File: config.mk
export PLATFORM = ihp-sg13g2
export DESIGN_NAME = vga_pixel_out
export DESIGN_NICKNAME = d
export VERILOG_FILES = /design/src/rtl/vga_timing_pkg.sv /design/src/rtl/vga_timing.sv /design/src/rtl/vga_pixel_out.sv
export SDC_FILE = /design/constraint.sdc
export NUM_CORES = 1
export LEC_CHECK = 0
export BUFFER_PORTS_ARGS = -buffer_cell sg13g2_buf_1
export CAP_MARGIN = 20
export CORE_ASPECT_RATIO = 1.25
export CORE_MARGIN = 30
export CORE_UTILIZATION = 25
export CTS_BUF_LIST = sg13g2_buf_4 sg13g2_buf_8 sg13g2_buf_16
export DETAILED_ROUTE_END_ITERATION = 10
export PLACE_DENSITY = 0.5
export SLEW_MARGIN = 20
export SYNTH_ARGS = -nofsm -noshare
export SYNTH_HDL_FRONTEND = slang
export SYNTH_HIERARCHICAL = 1
export SYNTH_SLANG_ARGS = --single-unit
export TNS_END_PERCENT = 50
File: constraint.sdc
create_clock -name pixel_clk -period 3.5 [get_ports pixel_clk]
set_clock_uncertainty 0.15 [all_clocks]
set_input_delay 0.7 -clock pixel_clk [delete_from_list [all_inputs] [get_ports pixel_clk]]
set_output_delay 0.7 -clock pixel_clk [all_outputs]
set_load 0.02 [all_outputs]
File: src/rtl/vga_timing_pkg.sv
// vga_timing_pkg: default 640x480@60 timing, total derivations and RRRGGGBB colour expansion.
package vga_timing_pkg;
   localparam int H_ACTIVE_D = 640;
   localparam int H_FP_D     = 16;
   localparam int H_SYNC_D   = 96;
   localparam int H_BP_D     = 48;
   localparam int V_ACTIVE_D = 480;
   localparam int V_FP_D     = 10;
   localparam int V_SYNC_D   = 2;
   localparam int V_BP_D     = 33;
   localparam int SYNC_POL_D = 0;

   function automatic int total(input int active, input int fp, input int sync, input int bp);
      return active + fp + sync + bp;
   endfunction

   localparam int H_TOTAL_D = total(H_ACTIVE_D, H_FP_D, H_SYNC_D, H_BP_D);
   localparam int V_TOTAL_D = total(V_ACTIVE_D, V_FP_D, V_SYNC_D, V_BP_D);

   // Replicate the top bits so full-scale 3/2-bit values reach 4'hF.
   function automatic logic [11:0] expand(input logic [7:0] c);
      return {c[7:5], c[7], c[4:2], c[4], c[1:0], c[1:0]};
   endfunction
endpackage

File: src/rtl/vga_timing.sv
// vga_timing: h/v counters and stage-0 region decode (active, sync regions, refresh, frame tick).
module vga_timing
   import vga_timing_pkg::*;
#(
   parameter int H_ACTIVE = H_ACTIVE_D,
   parameter int H_FP     = H_FP_D,
   parameter int H_SYNC   = H_SYNC_D,
   parameter int H_BP     = H_BP_D,
   parameter int V_ACTIVE = V_ACTIVE_D,
   parameter int V_FP     = V_FP_D,
   parameter int V_SYNC   = V_SYNC_D,
   parameter int V_BP     = V_BP_D
) (
   input  logic       pixel_clk,
   input  logic       rst,
   output logic [9:0] h_cnt,
   output logic [9:0] v_cnt,
   output logic       active,
   output logic       hs_region,
   output logic       vs_region,
   output logic       refresh,
   output logic       frame_tick
);
   localparam logic [9:0] H_LAST = 10'(total(H_ACTIVE, H_FP, H_SYNC, H_BP) - 1);
   localparam logic [9:0] V_LAST = 10'(total(V_ACTIVE, V_FP, V_SYNC, V_BP) - 1);
   localparam logic [9:0] H_ACT  = 10'(H_ACTIVE);
   localparam logic [9:0] V_ACT  = 10'(V_ACTIVE);
   localparam logic [9:0] H_S0   = 10'(H_ACTIVE + H_FP);
   localparam logic [9:0] H_S1   = 10'(H_ACTIVE + H_FP + H_SYNC);
   localparam logic [9:0] V_S0   = 10'(V_ACTIVE + V_FP);
   localparam logic [9:0] V_S1   = 10'(V_ACTIVE + V_FP + V_SYNC);

   always_ff @(posedge pixel_clk) begin
      if (rst) begin
         h_cnt <= '0;
         v_cnt <= '0;
      end else begin
         h_cnt <= (h_cnt == H_LAST) ? '0 : h_cnt + 10'd1;
         if (h_cnt == H_LAST) v_cnt <= (v_cnt == V_LAST) ? '0 : v_cnt + 10'd1;
      end
   end

   always_comb begin
      active     = (h_cnt < H_ACT) && (v_cnt < V_ACT);
      hs_region  = (h_cnt >= H_S0) && (h_cnt < H_S1);
      vs_region  = (v_cnt >= V_S0) && (v_cnt < V_S1);
      refresh    = rst || !active;
      frame_tick = !rst && (h_cnt == '0) && (v_cnt == V_ACT);
   end
endmodule

File: src/rtl/vga_pixel_out.sv
// vga_pixel_out: VGA timing plus a two-stage pipeline aligning colour and sync at the DAC pins.
module vga_pixel_out
   import vga_timing_pkg::*;
#(
   parameter int H_ACTIVE = H_ACTIVE_D,
   parameter int H_FP     = H_FP_D,
   parameter int H_SYNC   = H_SYNC_D,
   parameter int H_BP     = H_BP_D,
   parameter int V_ACTIVE = V_ACTIVE_D,
   parameter int V_FP     = V_FP_D,
   parameter int V_SYNC   = V_SYNC_D,
   parameter int V_BP     = V_BP_D,
   parameter int SYNC_POL = SYNC_POL_D
) (
   input  logic       pixel_clk,
   input  logic       rst,
   input  logic [7:0] tru_8_bit,
   output logic       refresh,
   output logic       frame_tick,
   output logic [9:0] pix_x,
   output logic [9:0] pix_y,
   output logic [3:0] vga_r,
   output logic [3:0] vga_g,
   output logic [3:0] vga_b,
   output logic       vga_hs,
   output logic       vga_vs
);
   localparam logic POL = (SYNC_POL != 0);

   logic active, hs_region, vs_region;
   logic active_d1, hs_d1, vs_d1;

   vga_timing #(
      .H_ACTIVE(H_ACTIVE), .H_FP(H_FP), .H_SYNC(H_SYNC), .H_BP(H_BP),
      .V_ACTIVE(V_ACTIVE), .V_FP(V_FP), .V_SYNC(V_SYNC), .V_BP(V_BP)
   ) u_timing (
      .pixel_clk (pixel_clk),
      .rst       (rst),
      .h_cnt     (pix_x),
      .v_cnt     (pix_y),
      .active    (active),
      .hs_region (hs_region),
      .vs_region (vs_region),
      .refresh   (refresh),
      .frame_tick(frame_tick)
   );

   // Stage 1 lines up with the source's own colour register; stage 2 drives the pins.
   always_ff @(posedge pixel_clk) begin
      if (rst) begin
         {active_d1, hs_d1, vs_d1} <= '0;
         {vga_r, vga_g, vga_b}     <= '0;
         vga_hs                    <= ~POL;
         vga_vs                    <= ~POL;
      end else begin
         active_d1             <= active;
         hs_d1                 <= hs_region;
         vs_d1                 <= vs_region;
         {vga_r, vga_g, vga_b} <= active_d1 ? expand(tru_8_bit) : 12'h000;
         vga_hs                <= hs_d1 ~^ POL;
         vga_vs                <= vs_d1 ~^ POL;
      end
   end
endmodule

# == Yosys cells after proc, flatten, opt, wreduce, memory -nomap -nowiden ==
# Index checks and enable logic that the tools add are counted.
# totals
in_bits,10
ff_bits,37
word_cells,36
out_inout_bits,36
# classes
muxes,1
addsub,2
n_reduce_logical,11
n_lt_le_gt_ge,6
bitwise,3
n_eq_ne,3
# ops
operator,n
"adder 10 x 1 -> 10 bit, second input constant",2
"== test 10 bit, second input constant",2
"less-than comparator 10 bit, second input constant",2
"less-than comparator 10 x 9 -> 1 bit, second input constant",2
"== test 10 x 9 -> 1 bit, second input constant",1
">= comparator 10 bit, second input constant",1
">= comparator 10 x 9 -> 1 bit, second input constant",1
logical NOT 10 bit,1
two-way mux 10 bit,1
logical AND 1 bit,5
OR reduction 2 bit,2
inverter 1 bit,3
logical NOT 1 bit,2
logical OR 1 bit,1

# == Depth between registers and ports, before layout ==
# Gate-level depths: netlist of run 1.
# logic_depth
word_depth,4
ltp_mapped,5
depth_no_buf,4

# == Cells and area by module ==
# Netlist of run 1, hierarchy kept.
# by_module_without_submodules
mod,area_per_inst_um2,seq_area_each_um2,cells_each,n_inst
vga_timing,2130.1,979.8,131,1
vga_pixel_out,803.8,636.9,32,1

# == Least setup slack after synthesis of run 1 ==
# No wires, ideal clock.
# synth_path
path_type,input port to output port
startpoint,input rst
endpoint,output frame_tick
required_ns,2.650
slack_ns,1.445
path_buffers,1
stages,4
t_arrival_ns,1.205
path_cell_list,buf_1 -> nor3_1 -> nand4_1 -> nor2_1
# synth_between
elab_chain_cells,3
# synth_rtl
item,line_no,text
"start, declared",vga_pixel_out.sv:16,"input logic rst,"
logical NOT 1 bit,vga_timing.sv:48,frame_tick = !rst && (h_cnt == '0) && (v_cnt == V_ACT);
logical AND 1 bit (2 in a row),vga_timing.sv:48,
"end, declared",vga_pixel_out.sv:19,"output logic frame_tick,"
# No other way between the ends.

# == Worst setup path in the final report of run 1 ==
# Ends and elaborated chain as after synthesis.

==> flow_metrics.tcl, run 1 <==
set metrics [dict create \
    drc 0 \
    r2r_slack_ps 2020 \
    synth_top_area_frac 0.5510 \
    netSwitchingFraction 0.1611 \
    cpPeakStageDelay_ps 140 \
    grt_antenna_before_repair 0 \
    endpoint_kind "output port" \
    cts_max_path_buffers 2 \
    postCtsSetupBuffers 0 \
    synth.distinct_cells 30 \
    hold_buffers 0 \
    route.vias.total 1288 \
    cts.repair.resized 0 \
    hpwlAfterDp_um 4724 \
    min_to "vga_vs$_SDFF_PP1_" \
    dr.pass1.iters 4 \
    leakage_uw 0.4914 \
    p_per_area_nw_per_um2 206.7 \
    wirelength_um 6114 \
    syn_to_final_growth_pct 22.45 \
    r2r_cells 5 \
    yosysTopAreaCell "dfrbpq_1" \
    drv_fanout 0 \
    diodes 0 \
    fillers 758 \
    dominantRegCellSynth "dfrbpq_1" \
    pin_count 46 \
    final_nets 255 \
    grt_pass1_vias 1350 \
    clock-root-buffer "buf_4" \
    slew_violations 0 \
    r2r_start "u_timing/h_cnt[0]$_SDFF_PP0_" \
    die_h_um 181.1 \
    setup-tns-final_ps 0 \
    hp-class "register to register" \
    design.core.area_um2 11310 \
    p_comb_frac 0.036 \
    netlist_top_cells_count "dfrbpq_1, nor2_1, and2_1, nor3_1, nor2b_1" \
    htree_num_levels 3 \
    die_area_um2 28420 \
    setup_viol_count_final 0 \
    relSlewSlack 0.8896 \
    grt_usage 0.03084 \
    ant_nets 0 \
    holdWs_ps 100.5 \
    ys_seq_area_frac 0.5510 \
    cp_max_fo 8 \
    grt_start_max_net_pins 9 \
    gr-total-overflow 0 \
    hold_path_depth 1 \
    max_freq_ghz 0.4621 \
    synth.ff_latch_count 33 \
    p_sw_uw 119.6 \
    syn-instance-count 163 \
    start_util 0.2595 \
    path_cells "buf_1, nor3_1, nand4_1, nor2_1, buf_1" \
    port_buffers 45 \
    drive_gt1_frac 0.05200 \
    worst_slew_pin_slew_ps 276.8 \
    place_area_um2 3424 \
    row_count 31 \
    final_hold_viol_count 0 \
    fp.dieW_um 156.9 \
    yosysMostFrequentCell "dfrbpq_1" \
    netlist_area_um2 2934 \
    cpMostUsedCell "buf_1" \
    status "completed" \
    detail_route.wl_per_cell_um 24.46 \
    synth.avg_cell_area_um2 18.00 \
    cts.sinks 33 \
    clkTransAtPathRegs_ps 40 \
    cap_violations 0 \
    synthTopCellsByArea "dfrbpq_1, nor2_1, and2_1, nor3_1, xor2_1" \
    seq_power_share 0.696 \
    hold_start "vs_d1$_SDFF_PP0_" \
    routed_via_density 5.152 \
    worstPathArrival_ps 1310 \
    reg2reg_to "u_timing/v_cnt[9]$_SDFFE_PP0P_" \
    min_period_ps 2164 \
    finalCritPeriodShare 0.6183 \
    intPower_uw 622.4 \
    drt_iter0_markers 52 \
    yosys_warnings 4 \
    cp.required_ps 2650 \
    grt_pass1_wl_um 9100 \
    rsz0062_at_grt "no" \
    ir_drop_mv 0.8590 \
    crit_slowest_cell "buf_1" \
    insertion_delay_ps 230 \
    path_class "primary input to output port" \
    gp_routability_congestion 0.5224 \
    postLayoutCellArea_um2 3593 \
    cts_buffers 9 \
    cts_tree "done" \
    p_clk_frac 0.268 \
    worstSetupStartpointType "primary input" \
    n_tap_cell 0 \
]
placed cells by master, fill, tap and decap left out:
cell / count
buf_1: 49
dfrbpq_1: 33
tiehi: 33
nor2_1: 20
and2_1: 10
inv_1: 10
nor3_1: 10
buf_4: 9
nor2b_1: 8
nand4_1: 7
nand3_1: 7
nand2_1: 6
xor2_1: 6
a21oi_1: 5
xnor2_1: 5
nand2b_1: 4
and4_1: 4
nor4_1: 4
o21ai_1: 4
or3_1: 3
mux2_1: 3
or2_1: 2
nor4_2: 2
nand3b_1: 2
nor2b_2: 1
and3_1: 1
a221oi_1: 1
nand2b_2: 1
worst max path at each step:
stage / to / cells past startpoint / from / slack, ps
floorplan: frame_tick / 4 / rst / 1450
global placement: frame_tick / 5 / rst / 1330
detailed placement: frame_tick / 5 / rst / 1330
CTS: frame_tick / 5 / rst / 1320
global route: frame_tick / 5 / rst / 1280
finish: frame_tick / 5 / rst / 1340
area by class of cell:
type,instances,area (um2),share of cell area
tie cells,33,239.5,0.06667
clock inverters,7,38.10,0.01061
clock buffers,9,130.6,0.03636
repair buffers,49,355.6,0.09899
multi-input cells,116,1196,0.3328
inverters,3,16.33,0.004545
flip-flops and latches,33,1617,0.4500
critical path, delay by kind of cell:
kind	cells	cell delay, ps
and+or+nand+nor	3	330
buffers and inverters	2	280
layer usage:
layer / track usage / routed length [um] / vias up
Metal1: - / - / 721
Metal4: 0.002805 / 69 / 0
Metal2: 0.06920 / 3097 / 551
Metal5: 0 / 0 / -
Metal3: 0.05295 / 2947 / 16
power groups by stage:
stage	clock (uW)	sequential (uW)	combinational [uW]
3_3_place_gp	0	523	27.1
5_1_grt	224	517	30.2
2_1_floorplan	0	526	14.2
6_report	199	517	27.0
4_1_cts	209	517	27.3
3_5_place_dp	0	523	27.2
per-stage QoR:
| step | worst slack [ps] | utilization | std cells | power [uW] |
|---|---|---|---|---|
| after floorplan | 1445 | - | 194 | 539.8 |
| after global placement | 1333 | 0.3028 | 234 | 549.9 |
| after detailed placement | 1329 | 0.3028 | 234 | 550.1 |
| final | 1336 | 0.3178 | 250 | 742.5 |
| after global routing | 1278 | 0.3178 | 250 | 771.2 |
| after CTS | 1324 | 0.3178 | 250 | 753.3 |
state kept, by name, summed over array words and instances (netlist names), 2 cells and up:
| signal | count |
|---|---|
| u_timing/h_cnt | 10 |
| vga_b | 2 |
| u_timing/v_cnt | 10 |
| vga_r | 3 |
| vga_g | 3 |
logic make-up (layout without fill, tap and decap cells):
group	Yosys count	after routing	synth area share
and+or+nand+nor	92	92	0.3018
other	2	33	0.004947
muxes	3	3	0.01855
DFF	33	33	0.5510
AOI/OAI and AO/OA	10	10	0.03278
buffers and inverters	12	68	0.03649
xor gates and xnor gates	11	11	0.05442
No activity file was read; power rests on OpenSTA's default activity.
==> run 2, diff against run 1 <==
- ABC_AREA: default -> 1
- PLACE_DENSITY: 0.5 -> 0.51
- clock period: 3.5 -> 1.9 ns (I/O delays scaled with it)
==> run 2 against run 1 <==
Against the previous run: sequential power up 83%; routed wire length up 0.88%; largest cell class unchanged; first-iteration DRC count down 3.8%; critical path type is now register to output port; total power up 84%; core utilization up 0.22 points; largest power group unchanged; sequential share of layout area up 0.14 points.
==> flow_metrics.tcl, run 2 <==
set metrics [dict create \
    ant_nets 0 \
    drt_iter0_markers 50 \
    die_h_um 179.8 \
    cts_buffers 9 \
    n_tap_cell 0 \
    final_nets 278 \
    detail_route.wl_per_cell_um 22.59 \
    yosysMostFrequentCell "dfrbpq_1" \
    grt_antenna_before_repair 0 \
    syn-instance-count 181 \
    drc 0 \
    r2r_start "u_timing/h_cnt[0]$_SDFF_PP0_" \
    row_count 31 \
    hpwlAfterDp_um 4915 \
    routed_via_density 4.978 \
    synthSimpleGateAreaFrac 0.3017 \
    grt_usage 0.03218 \
    seq_power_share 0.694 \
    finalCritPeriodShare 0.8800 \
    postCtsSetupBuffers 0 \
    ys_seq_area_frac 0.5636 \
    design.core.area_um2 11190 \
    post-place-cells 257 \
    htree_num_levels 3 \
    min_period_ps 1672 \
    dr.pass1.iters 4 \
    cts.sinks 33 \
    fp.dieW_um 155.8 \
    endpoint_kind "output port" \
    start_util 0.2563 \
    path_class "register to output port" \
    hold_start "hs_d1$_SDFF_PP0_" \
    die_area_um2 28010 \
    synth_top_area_frac 0.5636 \
    drv_fanout 0 \
    final_hold_viol_count 0 \
    hold_path_depth 1 \
    cts.repair.resized 0 \
    max_freq_ghz 0.5981 \
    top_regs "u_timing/h_cnt: 10 flops, u_timing/v_cnt: 10 flops" \
    route.vias.total 1359 \
    yosysTopAreaCell "dfrbpq_1" \
    synthTopCellsByArea "dfrbpq_1, nand2_1, nor2_1, a21oi_1, nor2b_1" \
    port_buffers 45 \
    routed-wl-metal4_um 72 \
    dominantRegCellSynth "dfrbpq_1" \
    reg2reg_to "u_timing/h_cnt[5]$_SDFF_PP0_" \
    ir_drop_mv 2.847 \
    place_area_um2 3413 \
    cap_violations 0 \
    worst_slew_pin_slew_ps 335.8 \
    status "completed" \
    hold_buffers 0 \
    synth-xor-area-share 0.02024 \
    synth_compound_area_frac 0.05566 \
    netlist_area_um2 2869 \
    p_comb_frac 0.038 \
    postLayoutCellArea_um2 3582 \
    worstSetupStartpointType "register" \
    rsz0062_at_grt "no" \
    setup-tns-final_ps 0 \
    hp-class "register to register" \
    grt_pass1_wl_um 9338 \
    intPower_uw 1146 \
    grt_pass1_vias 1429 \
    insertion_delay_ps 230 \
    final_common_cell "buf_1" \
    cp_max_fo 6 \
    gr-total-overflow 0 \
    gp_routability_congestion 0.5107 \
    cts_tree "done" \
    slew_violations 0 \
    cts_max_path_buffers 2 \
    leakage_uw 0.4774 \
    cp.required_ps 1370 \
    synth.distinct_cells 23 \
    clkTransAtPathRegs_ps 40 \
    synthMuxAreaShare 0 \
    wl_metal2_um 2926 \
    dr_wl_metal3_um 3169 \
    relSlewSlack 0.8661 \
    p_clk_frac 0.268 \
    grt_start_max_net_pins 9 \
    design_power_total_uw 1365 \
    p_per_area_nw_per_um2 381.1 \
    wirelength_um 6168 \
    p_sw_uw 219.0 \
    yosys_warnings 4 \
    drive_gt1_frac 0.06960 \
    r2r_slack_ps 430 \
    worstPathArrival_ps 1140 \
    clock-root-buffer "buf_4" \
    diodes 0 \
    final_cell_mix "buf_1, dfrbpq_1, tiehi, nand2_1" \
    min_to "vga_hs$_SDFF_PP1_" \
    synth.ff_latch_count 33 \
    r2r_cells 8 \
    synth_comb_area_leader "simple AND/OR/NAND/NOR gates" \
    netSwitchingFraction 0.1604 \
    synth.avg_cell_area_um2 15.85 \
    netlist_top_cells_count "dfrbpq_1, nand2_1, nor2_1, inv_1" \
    setup_viol_count_final 0 \
    syn_to_final_growth_pct 24.86 \
    fin_cells 273 \
    pin_count 46 \
]
## run 2: changes by cell type after synthesis, moves of 6 or more
cell,previous run,this run
inv_1,3,17
and2_1,10,0
nand2_1,6,26
a21oi_1,5,14
nor2b_1,8,14
nand3_1,7,13
## run 2: cells by family after synthesis
kind of cell,Yosys count
and+or+nand+nor,101
DFF,33
buffers and inverters,24
AOI/OAI and AO/OA,17
xor gates and xnor gates,4
other,2
## run 2: power by group through the flow
| stage | Combinational (uW) | Sequential, uW | Clock [uW] |
|---|---|---|---|
| 6_report | 51.5 | 948 | 366 |
| 5_1_grt | 58.4 | 947 | 416 |
| 4_1_cts | 52.7 | 948 | 380 |
| 3_5_place_dp | 52.4 | 959 | 0 |
| 3_3_place_gp | 52.3 | 959 | 0 |
| 2_1_floorplan | 26.4 | 965 | 0 |
## run 2: critical path, cell delays in order (launching register included)
cell      delay [ps]
dfrbpq_1         230
inv_1             80
nand2_1           90
nor4_1           150
nand4_1          120
nor2_1           100
buf_1            150
## run 2: metrics by stage
step | setup WS (ps) | utilization | hold slack (ps)
final | 228.1 | 0.3200 | 97.28
after global placement | 340.6 | 0.3049 | 88.43
after floorplan | 276.9 | - | 81.23
after detailed placement | 327.5 | 0.3049 | 88.24
after CTS | 219.3 | 0.3200 | 99.82
after global routing | 95.70 | 0.3200 | 113.2
## run 2: cell type report
| class | count | area, um2 |
|---|---|---|
| Fill cell | 780 | 7611 |
| Inverter | 18 | 103.4 |
| Timing Repair Buffer | 51 | 370.1 |
| Tie cell | 33 | 239.5 |
| Multi-Input combinational cell | 122 | 1083 |
| Clock inverter | 7 | 38.10 |
| Clock buffer | 9 | 130.6 |
| Sequential cell | 33 | 1617 |
## run 2: worst max-delay path by stage
stage                                 start          to  slack, ps
2_1_floorplan                           rst  frame_tick        280
3_3_place_gp                            rst  frame_tick        340
3_5_place_dp                            rst  frame_tick        330
4_1_cts        u_timing/h_cnt[5]$_SDFF_PP0_  frame_tick        220
5_1_grt        u_timing/h_cnt[5]$_SDFF_PP0_  frame_tick        100
6_report       u_timing/h_cnt[5]$_SDFF_PP0_  frame_tick        230
## run 2: per-layer routing
metal | up-vias | share of wire | GRT usage
Metal1 | 759 | - | -
Metal2 | 588 | 0.47 | 0.07122
Metal3 | 12 | 0.51 | 0.05752
Metal4 | 0 | 0.012 | 0.001484
Metal5 | - | 0 | 0
==> run 3, diff against run 2 <==
- BUFFER_PORTS_ARGS: -buffer_cell sg13g2_buf_1 -> default
- DONT_BUFFER_PORTS: default -> 1
- PLACE_DENSITY: 0.51 -> 0.46
==> run 3 against run 2 <==
Against the previous run: global-route usage is 0.12 points lower; cell count is 16% lower; via count is 14% lower; core utilization is 2.9 points lower; worst setup slack worse by 51 ps; count of clock-buffer cells in the layout stayed put; maximum frequency is 2.9% lower; cell area is 8.9% lower; critical path type unchanged; critical path depth is 1 lower; sequential cell count stayed put.
==> flow_metrics.tcl, run 3 (same netlist as run 2, synthesis figures left out) <==
set metrics [dict create \
    status "completed" \
    drt_iter0_markers 61 \
    leakage_uw 0.4950 \
    cts.repair.resized 0 \
    worstSetupStartpointType "register" \
    critPathBufInv 1 \
    endpoint_kind "output port" \
    clkTransAtPathRegs_ps 40 \
    relSlewSlack 0.8943 \
    crit_family "simple AND/OR/NAND/NOR gates" \
    cap_violations 0 \
    holdWs_ps 52.71 \
    die_h_um 179.8 \
    grt_pass1_wl_um 8899 \
    drv_fanout 0 \
    min_period_ps 1723 \
    path_class "register to output port" \
    routed-wl-metal4_um 80 \
    rsz0062_at_grt "no" \
    worstPathArrival_ps 1190 \
    cts_tree "done" \
    drive_gt1_frac 0.08297 \
    cts_max_path_buffers 2 \
    grt_usage 0.03100 \
    clock-root-buffer "buf_4" \
    port_buffers 0 \
    postCtsSetupBuffers 0 \
    setup-tns-final_ps 0 \
    dr.pass1.iters 4 \
    fp.dieW_um 155.8 \
    final_hold_viol_count 0 \
    final_cell_mix "dfrbpq_1, tiehi, nand2_1, inv_1, nor2_1" \
    hold_buffers 0 \
    cts_buffers 9 \
    gr-total-overflow 0 \
    wl_metal2_um 2728 \
    path_cells "inv_1, nand2_1, nor4_1, nand4_1, nor2_1" \
    crit_slowest_cell "dfrbpq_1" \
    grt_start_max_net_pins 14 \
    gp_routability_congestion 0.4973 \
    max_freq_ghz 0.5805 \
    ir_drop_mv 1.674 \
    top_regs "u_timing/h_cnt: 10 flops, u_timing/v_cnt: 10 flops" \
    pin_count 46 \
    hpwlAfterDp_um 4774 \
    setup_viol_count_final 0 \
    diodes 0 \
    final_nets 234 \
    fillers 795 \
    ant_nets 0 \
    syn_to_final_growth_pct 13.73 \
    dr_wl_metal3_um 3189 \
    cts.sinks 33 \
    cp.required_ps 1370 \
    worst_slew_pin_slew_ps 265.1 \
    insertion_delay_ps 230 \
    cpPeakStageDelay_ps 280 \
    slew_violations 0 \
    routed_via_density 5.127 \
    cp_max_fo 6 \
    grt_antenna_before_repair 0 \
    finalCritPeriodShare 0.9067 \
    htree_num_levels 3 \
    p_per_area_nw_per_um2 413.7 \
    detail_route.wl_per_cell_um 26.19 \
    row_count 31 \
    route.vias.total 1174 \
    design.core.area_um2 11190 \
    die_area_um2 28010 \
    wirelength_um 5997 \
    hp-class "primary input to register" \
    grt_pass1_vias 1269 \
    n_tap_cell 0 \
    drc 0 \
    start_util 0.2563 \
]
==> run 3: worst register-to-register path: stages (launching register included) <==
cell and delay, ps:
dfrbpq_1 280, nand2_2 90, nor2b_2 90, nand2_2 80
nor2_2 100, nand3_1 120, buf_1 190, nor2_2 120
nand2_1 70, nand2_1 40, nor2_1 30
==> run 3: worst paths after layout <==
check | cells past startpoint | end | slack [ps] | from
max | 5 | frame_tick | 180 | u_timing/h_cnt[5]$_SDFF_PP0_
max reg2reg | 10 | u_timing/v_cnt[7]$_SDFFE_PP0P_ | 430 | u_timing/h_cnt[0]$_SDFF_PP0_
min | 1 | active_d1$_SDFF_PP0_ | 50 | rst
min reg2reg | 1 | vga_hs$_SDFF_PP1_ | 100 | hs_d1$_SDFF_PP0_
==> run 3: power by group <==
part	internal, uW	total [uW]	switching (uW)
registers	944	958	13.8
clock network	184	364	180
logic	9.32	27.1	17.8
==> run 3: routing by layer <==
metal	GRT usage	share of wire
Metal5	0	0
Metal4	0	0.013
Metal3	0.05676	0.53
Metal2	0.06825	0.45
==> run 3: metrics by stage <==
step / instance area (um2) / instances / util / worst slack [ps] / power [uW]
floorplan: 3094 / 212 / - / 276.9 / 991.3
global placement: 3094 / 213 / 0.2764 / 378.7 / 997.2
detailed placement: 3094 / 213 / 0.2764 / 368.6 / 997.1
CTS: 3262 / 229 / 0.2915 / 139.9 / 1364
global route: 3262 / 229 / 0.2915 / 29.41 / 1395
finish: 3262 / 229 / 0.2915 / 177.4 / 1350
==> run 3: area by class of cell <==
class | count | area [um2] | share of cell area
flip-flops and latches | 33 | 1617 | 0.4956
multi-input cells | 122 | 1083 | 0.3320
tie cells | 33 | 239.5 | 0.07341
clock buffers | 9 | 130.6 | 0.04004
inverters | 18 | 103.4 | 0.03170
repair buffers | 7 | 50.80 | 0.01557
clock inverters | 7 | 38.10 | 0.01168
